==> config.mk <==
export PLATFORM = ihp-sg13g2
export DESIGN_NAME = mem_byte_sequencer
export DESIGN_NICKNAME = d
export VERILOG_FILES = /design/src/rtl/mem_byte_sequencer.sv
export SDC_FILE = /design/constraint.sdc
export NUM_CORES = 1
export LEC_CHECK = 0
export ABC_CLOCK_PERIOD_IN_PS = 3700
export BUFFER_PORTS_ARGS = -buffer_cell sg13g2_buf_2
export CAP_MARGIN = 0
export CORE_UTILIZATION = 40
export DETAILED_ROUTE_END_ITERATION = 10
export GPL_TIMING_DRIVEN = 1
export PLACE_DENSITY = 0.62
export SYNTH_ARGS = -nofsm -noshare
export SYNTH_HDL_FRONTEND = slang
export SYNTH_SLANG_ARGS = --single-unit
==> constraint.sdc <==
create_clock -name clk -period 3.7 [get_ports clk]
set_input_delay 0.74 -clock clk [delete_from_list [all_inputs] [get_ports clk]]
set_output_delay 0.74 -clock clk [all_outputs]
set_load 0.05 [all_outputs]
==> src/rtl/mem_byte_sequencer.sv <==
// Byte-serial load/store sequencer between the core memory stage and a byte-wide data memory.
// Checks each request, walks 1/2/4 byte accesses, extends loads and returns a valid/ready response.
module mem_byte_sequencer #(
  parameter int MEM_BYTES = 128
) (
  input  logic        clk,
  input  logic        rst,
  input  logic        req_valid,
  output logic        req_ready,
  input  logic        req_store,
  input  logic [2:0]  req_funct3,
  input  logic [31:0] req_addr,
  input  logic [31:0] req_wdata,
  output logic        resp_valid,
  input  logic        resp_ready,
  output logic [31:0] resp_rdata,
  output logic        resp_err,
  output logic        mem_we,
  output logic [31:0] mem_a,
  output logic [7:0]  mem_wd,
  input  logic [7:0]  mem_rd
);

  // state    | meaning
  // IDLE     | waiting for a request, req_ready high
  // ACCESS   | one memory byte per cycle at r_addr + r_idx
  // RESP     | response held until resp_ready
  localparam logic [1:0] S_IDLE   = 2'd0;
  localparam logic [1:0] S_ACCESS = 2'd1;
  localparam logic [1:0] S_RESP   = 2'd2;

  logic [1:0]  r_state;
  logic [31:0] r_addr;
  logic [1:0]  r_idx;
  logic [1:0]  r_last;
  logic        r_store;
  logic [2:0]  r_funct3;
  logic [31:0] r_wdata;
  logic [31:0] r_rbuf;
  logic [31:0] r_resp_rdata;
  logic        r_resp_err;

  logic [32:0] w_nbytes;
  logic [1:0]  w_last_idx;
  logic        w_f3_legal;
  logic        w_misalign;
  logic        w_oob;
  logic        w_err;
  logic [31:0] w_buf_next;
  logic [31:0] w_ext;

  always_comb begin
    w_nbytes   = 33'd4;
    w_last_idx = 2'd3;
    case (req_funct3[1:0])
      2'b00: begin w_nbytes = 33'd1; w_last_idx = 2'd0; end
      2'b01: begin w_nbytes = 33'd2; w_last_idx = 2'd1; end
      default: ;
    endcase
  end

  always_comb begin
    w_f3_legal = 1'b0;
    case (req_funct3)
      3'b000, 3'b001, 3'b010: w_f3_legal = 1'b1;
      3'b100, 3'b101:         w_f3_legal = ~req_store;
      default:                w_f3_legal = 1'b0;
    endcase
  end

  // Range end computed in 33 bits so addresses near 2^32 cannot wrap into range.
  assign w_misalign = ((req_funct3[1:0] == 2'b01) && req_addr[0]) ||
                      ((req_funct3[1:0] == 2'b10) && (req_addr[1:0] != 2'b00));
  assign w_oob      = ({1'b0, req_addr} + w_nbytes) > 33'(MEM_BYTES);
  assign w_err      = ~w_f3_legal | w_misalign | w_oob;

  always_comb begin
    w_buf_next = r_rbuf;
    w_buf_next[{r_idx, 3'b000} +: 8] = mem_rd;
  end

  always_comb begin
    case (r_funct3)
      3'b000:  w_ext = {{24{w_buf_next[7]}}, w_buf_next[7:0]};
      3'b001:  w_ext = {{16{w_buf_next[15]}}, w_buf_next[15:0]};
      3'b100:  w_ext = {24'd0, w_buf_next[7:0]};
      3'b101:  w_ext = {16'd0, w_buf_next[15:0]};
      default: w_ext = w_buf_next;
    endcase
  end

  // r_idx stops at the last byte so mem_a/mem_wd hold their final values after ACCESS.
  assign mem_a      = r_addr + {30'd0, r_idx};
  assign mem_wd     = r_wdata[{r_idx, 3'b000} +: 8];
  assign mem_we     = (r_state == S_ACCESS) && r_store;
  assign req_ready  = (r_state == S_IDLE);
  assign resp_valid = (r_state == S_RESP);
  assign resp_rdata = r_resp_rdata;
  assign resp_err   = r_resp_err;

  always_ff @(posedge clk or posedge rst) begin
    if (rst) begin
      r_state      <= S_IDLE;
      r_addr       <= 32'd0;
      r_idx        <= 2'd0;
      r_last       <= 2'd0;
      r_store      <= 1'b0;
      r_funct3     <= 3'd0;
      r_wdata      <= 32'd0;
      r_rbuf       <= 32'd0;
      r_resp_rdata <= 32'd0;
      r_resp_err   <= 1'b0;
    end else begin
      case (r_state)
        S_IDLE: begin
          if (req_valid) begin
            if (w_err) begin
              r_resp_err   <= 1'b1;
              r_resp_rdata <= 32'd0;
              r_state      <= S_RESP;
            end else begin
              r_addr     <= req_addr;
              r_store    <= req_store;
              r_funct3   <= req_funct3;
              r_wdata    <= req_wdata;
              r_idx      <= 2'd0;
              r_last     <= w_last_idx;
              r_rbuf     <= 32'd0;
              r_resp_err <= 1'b0;
              r_state    <= S_ACCESS;
            end
          end
        end
        S_ACCESS: begin
          if (!r_store) r_rbuf <= w_buf_next;
          if (r_idx == r_last) begin
            r_resp_rdata <= r_store ? 32'd0 : w_ext;
            r_state      <= S_RESP;
          end else begin
            r_idx <= r_idx + 2'd1;
          end
        end
        S_RESP: begin
          if (resp_ready) r_state <= S_IDLE;
        end
        default: r_state <= S_IDLE;
      endcase
    end
  end

endmodule
---- Word-level counts from Yosys, hierarchy flattened ----
Cells that the tools add are included.
storage, ports and cells
  word-level logic and storage cells ...... 84
  output and inout bits ................... 76
  input port bits ......................... 80
  register bits ........................... 139
operators by class
  add/sub/neg operators ................... 4
  shift operators ......................... 3
  muxes and demuxes ....................... 24
  magnitude comparators ................... 1
  bitwise logic cells ..................... 5
  eq/ne operators ......................... 19
  reduce and logical (&&, ||, !) cells .... 18
operators by type and width
  cell                    number
  $mux 32                 7
  $pmux 32 s2             2
  $pmux 32 s4             1
  $add 32x33->33          1
  $gt 33x8->1 const B     1
  $add 32x2->32           1
  $bwmux 32               1
  $shift 8x7->32 const A  1
  $shiftx 32x6->8         1
  $shiftx 8x7->32         1
  $mux 2                  7
  $eq 3x3->1 const B      4
  $reduce_and 4->1        3
  $ne 2x2->1 const B      4
  $pmux 2 s2              2
  $neg 5->7               1
  $eq 3x1->1 const B      2
  $logic_not 3->1         2
  $ne 2x1->1 const B      3
  $pmux 2 s3              1
  $pmux 3 s2              1
  $reduce_and 3->1        2
  $eq 2x1->1 const B      2
  $eq 2x2->1 const B      2
  other kinds (14)        21

---- Depth between registers and ports, before layout ----
Gate-level depths: netlist of run 1.
  depth in word-level cells ............... 9
  gate-level depth with buffers ........... 9
  depth with buffers taken out ............ 5

---- Least setup slack after synthesis of run 1 ----
No wires, ideal clock.
  path kind ............................... flip-flop to output port
  start ................................... register r_addr[14]
  end ..................................... output mem_a[27]
  required time ........................... 2960 ps
  data arrival time ....................... 1352 ps
  buffers on the path ..................... 0
  stages on the path, launching flop included .. 6
  setup slack ............................. 1608 ps
  path through ............................ dfrbpq_1 > and4_1 > nand4_1 > nor4_2 > nand4_1 > xnor2_1
on the way
  word-level cells in the longest chain between the ends .. 1
ends and longest elaborated chain
  item                      line  RTL
  start: declaration        33    logic [31:0] r_addr;
  start signal: assignment  122   r_addr <= req_addr;
  $add 32x2->32             93    assign mem_a = r_addr + {30'd0, r_idx};
  end: declaration          19    output logic [31:0] mem_a,
Every way passes these cells.

---- Worst setup path in the final report of run 1 ----
  start ................................... register r_idx[0]
  end ..................................... output mem_a[28]
on the way
  word-level cells in the longest chain between the ends .. 1
ends and longest elaborated chain
  item                      line  RTL
  start: declaration        34    logic [1:0] r_idx;
  start signal: assignment  140   r_idx <= r_idx + 2'd1;
  $add 32x2->32             93
Every way passes these cells.

==> impl_metrics.tcl, run 1 <==
set metrics [dict create \
    drc 0 \
    comb_power_share_pct 3.0 \
    grt_pass1_vias 5481 \
    core_area_um2 30800 \
    cp_slowest_cell "nor4_2" \
    netlist_instances 599 \
    layout-drive-gt1-share_pct 25.5 \
    via_per_inst 5.95 \
    cts_buffer_depth 3 \
    routabilityCongestion 0.599 \
    reg2reg_slack_ps 1890 \
    postCtsSetupRepairBufs 0 \
    wl_per_cell_um 30.5 \
    grt.metal2_usage_pct 17.4 \
    rows 46 \
    yosysTopAreaCellShare_pct 53.7 \
    grtUsageTotal_pct 7.52 \
    avgSynthCellArea_um2 21.0 \
    cts_root_buffer "buf_8" \
    finalInstanceArea_um2 15500 \
    swShare_pct 15.2 \
    antenna_found_initial 0 \
    cp_num_cells 6 \
    crit_end "mem_a[28]" \
    rsz0062_at_grt "no" \
    synth.top_cells.by_area "dfrbpq_1, mux2_1, and2_1" \
    period_share_pct 72.2 \
    finalHoldViolCount 0 \
    drt_wl_total_um 25300 \
    maxCapViolCount 0 \
    holdCritStartpoint "r_addr[31]" \
    num_vias 4942 \
    ir_drop_mv 3.71 \
    dp_hpwl_um 19800 \
    grt_start_max_net_pins 17 \
    p_sw_mw 0.604 \
    timing_worst_setup_path_type "reg -> out" \
    slew_headroom_pct 83.5 \
    clock_skew_ps 6.54 \
    port-buffer-count 155 \
    final.setup.tns_ps 0 \
    routedLengthmetal2_um 12900 \
    crit_chain "and3_1 -> a22oi_1 -> nor4_2 -> nand4_1 -> xnor2_1 -> buf_2" \
    fin_util_pct 50.4 \
    pwr-share-clk_pct 46.1 \
    metal4_usage_pct 0 \
    arrival_ps 1930 \
    first_pass_iters 4 \
    ios 156 \
    rr_startpoint "r_state[0]" \
    h-tree-depth 5 \
    grt_pass1_wl_um 38600 \
    timing.rr.end "r_rbuf[8]" \
    worst-path-max-fanout 7 \
    cp.buffers_inverters 1 \
    hold_buffers 0 \
    violations "fanout limit" \
    detail-route-antenna-nets 0 \
    cts_resized 0 \
    num-nets-final 902 \
    crit_family "simple AND/OR/NAND/NOR gates" \
    grt.overflow.total 0 \
    intPower_mw 3.36 \
    ys_warn_count 1 \
    ff2ff_path_depth 6 \
    max_stage_delay_ps 400 \
    tap_cells 0 \
    startpoint "r_idx[0]" \
    busiest_layer "Metal2" \
    worstPathRequired_ps 2960 \
    die_area_um2 45100 \
    dieHeight_um 212 \
    clock_latency_ps 370 \
    pwr-share-seq_pct 50.9 \
    fin_crit_ps 2670 \
    start_util_pct 40.9 \
    hp-class "reg -> reg" \
    outcome "finished, violations left" \
    first_iter_violations 232 \
    drv_fanout 1 \
    endpoint_kind "output port" \
    clock-sinks 138 \
    syn-num-nets 679 \
    numCtsBuffers 49 \
    synth_top_area_cell "dfrbpq_1" \
    fmax_mhz 374 \
    wl_metal4_um 215 \
    ys_types 32 \
    worstMarginPinSlew_ps 413 \
    wl_metal3_um 12200 \
    syn_area_um2 12600 \
    ys_seq_elements 138 \
    path_clk_slew_ps 30 \
    tritoncts "built" \
    postPlaceCellArea_um2 14000 \
    finalMaxSlewViolations 0 \
    worstSetupStartpointType "flip-flop" \
    leakage_nw 1070 \
    die_w_um 212 \
    area_growth_pct 23.1 \
    setup_viol 0 \
    antenna_cells 0 \
    use_metal3_pct 13.0 \
    yosysSeqAreaShare_pct 53.7 \
    pwr_density_cell_nw_per_um2 256 \
]
[worst reg2reg max path, delay by kind of cell (launching register included)]
family                 cells  stage delay (ps)
AO/OA/AOI/OAI              1              400
buffers and inverters      2              490
flip-flops                 1              210
multiplexers               1              220
AND/OR/NAND/NOR            2              380
[layout make-up]
class                      count  area [µm²]
timing repair buffer         215        1850
clock inverter                10        54.4
inverter                       7        38.1
clock buffer                  49        1500
fill                        1689       15300
multi-input combinational    411        5310
sequential                   138        6760
[layer usage]
metal,vias to the layer above,share of wire (%)
Metal5,-,0
Metal4,0,0.85
Metal3,41,48
Metal2,2263,51
Metal1,2638,-
[cells by family (layout without fill, tap and decap cells)]
group | Yosys count | after routing | share of synthesized area (%)
xor+xnor | 35 | 35 | 4.03
compound gates | 59 | 59 | 4.61
mux | 133 | 133 | 20.4
simple gates | 184 | 184 | 13.1
flops | 138 | 138 | 53.7
buf+inv | 50 | 281 | 4.18
[state kept, by name, summed over array words and instances (netlist names)]
signal and flops:
resp_err 1, r_rbuf 32, r_wdata 32, r_idx 2, r_last 2, r_store 1, r_state 2, r_addr 32
resp_rdata 32, r_funct3 2
[power groups by stage]
stage	combinational [mW]	clock [mW]	sequential, mW
final	0.120	1.83	2.02
after detailed placement	0.121	0	2.03
after global routing	0.129	1.92	2.02
after floorplan	0.0727	0	2.04
after CTS	0.121	1.84	2.02
after global placement	0.120	0	2.03
[placed cells by master (no fill, tap or decap), types with 2 or more instances in the layout]
cell type | Yosys | final
xnor2_1 | 26 | 26
nor4_1 | 7 | 7
dfrbpq_1 | 138 | 138
mux2_1 | 125 | 125
buf_8 | 5 | 33
and4_1 | 5 | 5
nor2_2 | 2 | 2
nor2b_1 | 6 | 6
a22oi_1 | 4 | 4
xor2_1 | 9 | 9
and2_1 | 62 | 62
nand3_1 | 6 | 6
nand4_1 | 5 | 5
buf_1 | 19 | 58
nor2_1 | 5 | 5
nor3_1 | 5 | 5
buf_16 | 0 | 16
nand2b_1 | 8 | 8
nor3_2 | 2 | 2
a21oi_1 | 33 | 33
mux4_1 | 8 | 8
or2_1 | 3 | 3
nand2_1 | 61 | 61
and3_1 | 4 | 4
o21ai_1 | 12 | 12
inv_1 | 7 | 17
buf_2 | 8 | 157
a21o_1 | 9 | 9
[stage by stage]
stage	power, mW	instances	setup slack (ps)	hold slack, ps
6_report	3.97	830	1030	290
2_1_floorplan	2.12	599	396	265
4_1_cts	3.98	830	1010	294
3_5_place_dp	2.16	771	966	286
3_3_place_gp	2.15	771	1020	282
5_1_grt	4.07	830	846	301
[synth_stat cells]
master,instances
inv_1,7
and3_1,4
xnor2_1,26
a22oi_1,4
and4_1,5
and2_1,62
and3_2,1
buf_8,5
a221oi_1,1
buf_1,19
or2_1,3
dfrbpq_1,138
nor3_2,2
nand3_1,6
nor4_2,1
nor2b_1,6
nand2b_1,8
nor2_2,2
buf_4,11
nand3b_1,1
a21o_1,9
mux2_1,125
o21ai_1,12
nand2_1,61
xor2_1,9
mux4_1,8
nor3_1,5
a21oi_1,33
nor4_1,7
nor2_1,5
buf_2,8
nand4_1,5
[worst min-delay path by stage]
stage	to	cells past startpoint
2_1_floorplan	r_addr[31]	1
3_3_place_gp	r_addr[31]	1
3_5_place_dp	r_addr[31]	1
4_1_cts	r_addr[31]	1
5_1_grt	r_addr[31]	1
6_report	r_addr[31]	1
Note: power is estimated with default switching activity, not from simulation.
==> run 2, diff against run 1 <==
--- a/config.mk
+++ b/config.mk
@@ -5,13 +5,13 @@
 export SDC_FILE = /design/constraint.sdc
 export NUM_CORES = 1
 export LEC_CHECK = 0
-export ABC_CLOCK_PERIOD_IN_PS = 3700
+export ABC_CLOCK_PERIOD_IN_PS = 2200
 export BUFFER_PORTS_ARGS = -buffer_cell sg13g2_buf_2
 export CAP_MARGIN = 0
 export CORE_UTILIZATION = 40
 export DETAILED_ROUTE_END_ITERATION = 10
 export GPL_TIMING_DRIVEN = 1
-export PLACE_DENSITY = 0.62
+export PLACE_DENSITY = 0.65
 export SYNTH_ARGS = -nofsm -noshare
 export SYNTH_HDL_FRONTEND = slang
 export SYNTH_SLANG_ARGS = --single-unit
==> constraint.sdc (replaced) <==
create_clock -name clk -period 2.2 [get_ports clk]
set_input_delay 0.44 -clock clk [delete_from_list [all_inputs] [get_ports clk]]
set_output_delay 0.44 -clock clk [all_outputs]
set_load 0.05 [all_outputs]
==> impl_metrics.tcl, run 2 (same netlist as run 1, synthesis figures left out) <==
set metrics [dict create \
    outcome "finished, violations left" \
    violations "fanout limit" \
    swShare_pct 15.3 \
    rows 46 \
    p_sw_mw 1.02 \
    cp_slowest_cell "dfrbpq_1" \
    clock-sinks 138 \
    ios 156 \
    first_iter_violations 210 \
    hold_buffers 0 \
    clock_latency_ps 370 \
    layout-drive-gt1-share_pct 27.1 \
    cts_buffer_depth 3 \
    leakage_nw 1050 \
    crit_chain "and4_1 -> a22oi_1 -> nor4_2 -> buf_2 -> nand4_1 -> xnor2_1 -> buf_2" \
    pwr_density_cell_nw_per_um2 425 \
    grt_pass1_vias 5655 \
    final_common_cell "buf_2" \
    intPower_mw 5.67 \
    timing_worst_setup_path_type "reg -> out" \
    pwr-share-clk_pct 45.9 \
    finalMaxSlewViolations 0 \
    dieHeight_um 212 \
    cp.buffers_inverters 2 \
    comb_power_share_pct 3.3 \
    slew_headroom_pct 83.5 \
    grt.overflow.total 0 \
    clock_skew_ps 5.48 \
    die_w_um 212 \
    fin_crit_ps 2090 \
    multi_input_area_um2 5320 \
    cts_root_buffer "buf_8" \
    area_growth_pct 25.0 \
    regArea_um2 6760 \
    start_util_pct 40.9 \
    period_share_pct 95.0 \
    die_area_um2 45100 \
    ir_drop_mv 5.11 \
    via_per_inst 6.04 \
    dp_hpwl_um 20400 \
    finalHoldViolCount 0 \
    fmax_mhz 478 \
    port-buffer-count 155 \
    antenna_found_initial 0 \
    pwr-share-seq_pct 50.8 \
    grt_pass1_wl_um 40200 \
    hp-class "in -> reg" \
    drt_wl_total_um 26300 \
    drv_fanout 1 \
    arrival_ps 1650 \
    crit_family "simple AND/OR/NAND/NOR gates" \
    core_area_um2 30800 \
    antenna_cells 0 \
    routedLengthmetal2_um 13700 \
    numCtsBuffers 49 \
    h-tree-depth 5 \
    worst-path-max-fanout 7 \
    grtUsageTotal_pct 7.81 \
    finalInstanceArea_um2 15700 \
    wl_metal3_um 12300 \
    tap_cells 0 \
    hold-worst-slack_ps 263 \
    tritoncts "built" \
    final.setup.tns_ps 0 \
    dpl.cell_count 782 \
    drc 0 \
    grt_start_max_net_pins 17 \
    endpoint_kind "output port" \
    path_clk_slew_ps 20 \
    num-nets-final 920 \
    postPlaceCellArea_um2 14100 \
    detail-route-antenna-nets 0 \
    fillers 1703 \
    wl_per_cell_um 31.0 \
    fin_cells 848 \
    worstPathRequired_ps 1760 \
    wl_metal4_um 235 \
    max_stage_delay_ps 240 \
    num_vias 5124 \
    setup_viol 0 \
    crit_top_cell "buf_2" \
    routabilityCongestion 0.609 \
    worstSetupStartpointType "flip-flop" \
    maxCapViolCount 0 \
    first_pass_iters 4 \
    worstMarginPinSlew_ps 414 \
    final_cell_mix "buf_2, dfrbpq_1, mux2_1, and2_1, buf_1" \
]
run 2: cell count changes in the layout (fill, tap and decap cells not counted), sizes merged:
cell	delta
buf	+18
run 2: worst paths after layout:
path,slack (ps),to,depth (start not counted),start
max,110,mem_a[27],7,r_addr[2]
min,260,r_wdata[10],2,req_wdata[10]
max reg2reg,540,resp_rdata[23],7,r_idx[0]
min reg2reg,300,r_addr[10],1,r_addr[10]
max in group asynchronous,1280,r_addr[9],5,rst
min in group asynchronous,330,resp_rdata[27],2,rst
run 2: worst register-to-register path: stages (launching register included):
cell and delay (ps):
dfrbpq_2 240, buf_1 200, nor2b_1 210, mux2_1 230, a22oi_1 260, buf_1 200
a21oi_1 100, mux2_1 120
run 2: power groups by stage:
stage	clock network (mW)	registers, mW	logic, mW
final	3.07	3.39	0.221
after global routing	3.22	3.39	0.238
after CTS	3.09	3.39	0.223
after detailed placement	0	3.42	0.222
after global placement	0	3.42	0.219
after floorplan	0	3.43	0.122
run 2: repair_timing:
item,4_1_cts,5_1_grt
gates resized for setup,1,3
gates cloned,0,0
setup endpoints to repair,10,20
setup buffers,5,2
pin swaps,2,2
run 2: per-layer routing:
layer	up-vias	share of wire, %	global-route usage [%]
Metal2	2397	52	18.6
Metal3	48	47	13.2
Metal5	-	0	0
Metal1	2679	-	-
Metal4	0	0.90	0
run 2: area by class of cell:
cell class	instances	share of cell area [%]
sequential	138	43.0
multi-input combinational	411	33.8
timing repair buffer	233	13.1
clock buffer	49	9.55
clock inverter	10	0.346
inverter	7	0.254
run 2: stage by stage:
step | total power [mW] | setup slack [ps] | util, %
finish | 6.69 | 110 | 51.1
global route | 6.85 | -3.73 | 51.1
CTS | 6.71 | 8.72 | 51.0
detailed placement | 3.64 | 194 | 45.8
global placement | 3.64 | 204 | 45.8
floorplan | 3.55 | 348 | -
==> run 3, diff against run 2 <==
--- a/config.mk
+++ b/config.mk
@@ -11,7 +11,7 @@
 export CORE_UTILIZATION = 40
 export DETAILED_ROUTE_END_ITERATION = 10
 export GPL_TIMING_DRIVEN = 1
-export PLACE_DENSITY = 0.65
+export SETUP_SLACK_MARGIN = 0.15
 export SYNTH_ARGS = -nofsm -noshare
 export SYNTH_HDL_FRONTEND = slang
 export SYNTH_SLANG_ARGS = --single-unit
==> impl_metrics.tcl, run 3 (same netlist as run 1, synthesis figures left out) <==
set metrics [dict create \
    dp_hpwl_um 20400 \
    grt_pass1_wl_um 40700 \
    clock_skew_ps 5.10 \
    area_growth_pct 28.9 \
    ff2ff_path_depth 9 \
    finalInstanceArea_um2 16200 \
    postPlaceCellArea_um2 14100 \
    first_iter_violations 243 \
    grt.overflow.total 0 \
    arrival_ps 1640 \
    via_per_inst 5.97 \
    fin_cells 872 \
    rsz0062_at_grt "yes" \
    holdCritStartpoint "req_wdata[10]" \
    hold_buffers 0 \
    num_vias 5204 \
    finalHoldViolCount 0 \
    worst-path-max-fanout 7 \
    period_share_pct 94.4 \
    rows 46 \
    routedLengthmetal2_um 14100 \
    ios 156 \
    final_cell_mix "buf_2, mux2_1, dfrbpq_1, buf_1, and2_1" \
    numCtsBuffers 49 \
    final_common_cell "buf_2" \
    pwr_density_cell_nw_per_um2 412 \
    cts_root_buffer "buf_8" \
    num-nets-final 944 \
    busiest_layer "Metal2" \
    grtUsageTotal_pct 7.90 \
    drv_fanout 1 \
    first_pass_iters 4 \
    dieHeight_um 212 \
    hp-class "in -> reg" \
    detail-route-antenna-nets 0 \
    path_clk_slew_ps 20 \
    antenna_cells 0 \
    hold-worst-slack_ps 264 \
    port-buffer-count 155 \
    clock_latency_ps 370 \
    die_area_um2 45100 \
    worstPathRequired_ps 1760 \
    whs_path_depth 2 \
    antenna_found_initial 0 \
    metal4_usage_pct 0 \
    wl_per_cell_um 30.8 \
    wl_metal4_um 295 \
    finalMaxSlewViolations 0 \
    use_metal3_pct 13.3 \
    leakage_nw 1040 \
    ir_drop_mv 3.85 \
    slew_headroom_pct 83.8 \
    wl_metal3_um 12500 \
    layout-drive-gt1-share_pct 29.4 \
    tritoncts "built" \
    worstMarginPinSlew_ps 407 \
    endpoint_kind "output port" \
    grt_pass1_vias 5728 \
    worstSetupStartpointType "flip-flop" \
    h-tree-depth 5 \
    rr_startpoint "r_idx[1]" \
    final.setup.tns_ps 0 \
    startpoint "r_addr[17]" \
    routabilityCongestion 0.609 \
    drc 0 \
    grt_start_max_net_pins 17 \
    dpl.cell_count 782 \
    tap_cells 0 \
    cts_buffer_depth 3 \
    timing_worst_setup_path_type "reg -> out" \
    die_w_um 212 \
    grt.metal2_usage_pct 18.9 \
    fin_crit_ps 2080 \
    setup_viol 0 \
    fmax_mhz 482 \
    outcome "finished, violations left" \
    fillers 1659 \
    violations "fanout limit" \
    clock-sinks 138 \
    maxCapViolCount 0 \
    core_area_um2 30800 \
    start_util_pct 40.9 \
    drt_wl_total_um 26900 \
]
==> run 3: per-stage QoR <==
step / power (mW) / setup WS, ps / utilization [%]
2_1_floorplan: 3.55 / 348 / -
3_3_place_gp: 3.64 / 204 / 45.8
3_5_place_dp: 3.64 / 194 / 45.8
4_1_cts: 6.71 / 151 / 51.5
5_1_grt: 6.85 / 2.79 / 52.7
6_report: 6.69 / 124 / 52.7
==> run 3: layout make-up <==
cell class / instances / area (µm²) / share of cell area [%]
clock buffer: 49 / 1500 / 9.26
clock inverter: 10 / 54.4 / 0.335
inverter: 7 / 39.9 / 0.246
multi-input combinational: 411 / 5350 / 33.0
sequential: 138 / 6790 / 41.8
timing repair buffer: 257 / 2500 / 15.4
==> run 3: where the power goes <==
group / internal (mW) / total (mW) / switching (mW)
Clock: 2.17 / 3.07 / 0.907
Sequential: 3.39 / 3.40 / 0.00171
Combinational: 0.107 / 0.222 / 0.114
Total: 5.67 / 6.69 / 1.02
==> run 3: critical path, cell delays in order (launching register included) <==
cell and delay [ps]:
dfrbpq_1 260, and4_1 230, nand2_1 90, nor4_2 140
buf_2 150, nand4_1 130, xnor2_1 140, buf_8 120
==> run 3: final timing paths <==
| kind | to | slack (ps) |
|---|---|---|
| max | mem_a[28] | 120 |
| min | r_wdata[10] | 260 |
| min in group asynchronous | resp_rdata[27] | 330 |
| min reg2reg | r_addr[15] | 280 |
| max in group asynchronous | r_addr[9] | 1270 |
| max reg2reg | resp_rdata[29] | 520 |
==> run 3: timing repair <==
item,4_1_cts,5_1_grt
pin swaps,9,18
setup buffers,16,15
resized for setup,21,46
endpoints found under the setup margin,25,26
==> run 3: metal layers <==
| layer | part of all wire, % | up-vias |
|---|---|---|
| Metal1 | - | 2724 |
| Metal2 | 53 | 2423 |
| Metal5 | 0.011 | - |
| Metal3 | 46 | 55 |
| Metal4 | 1.1 | 2 |
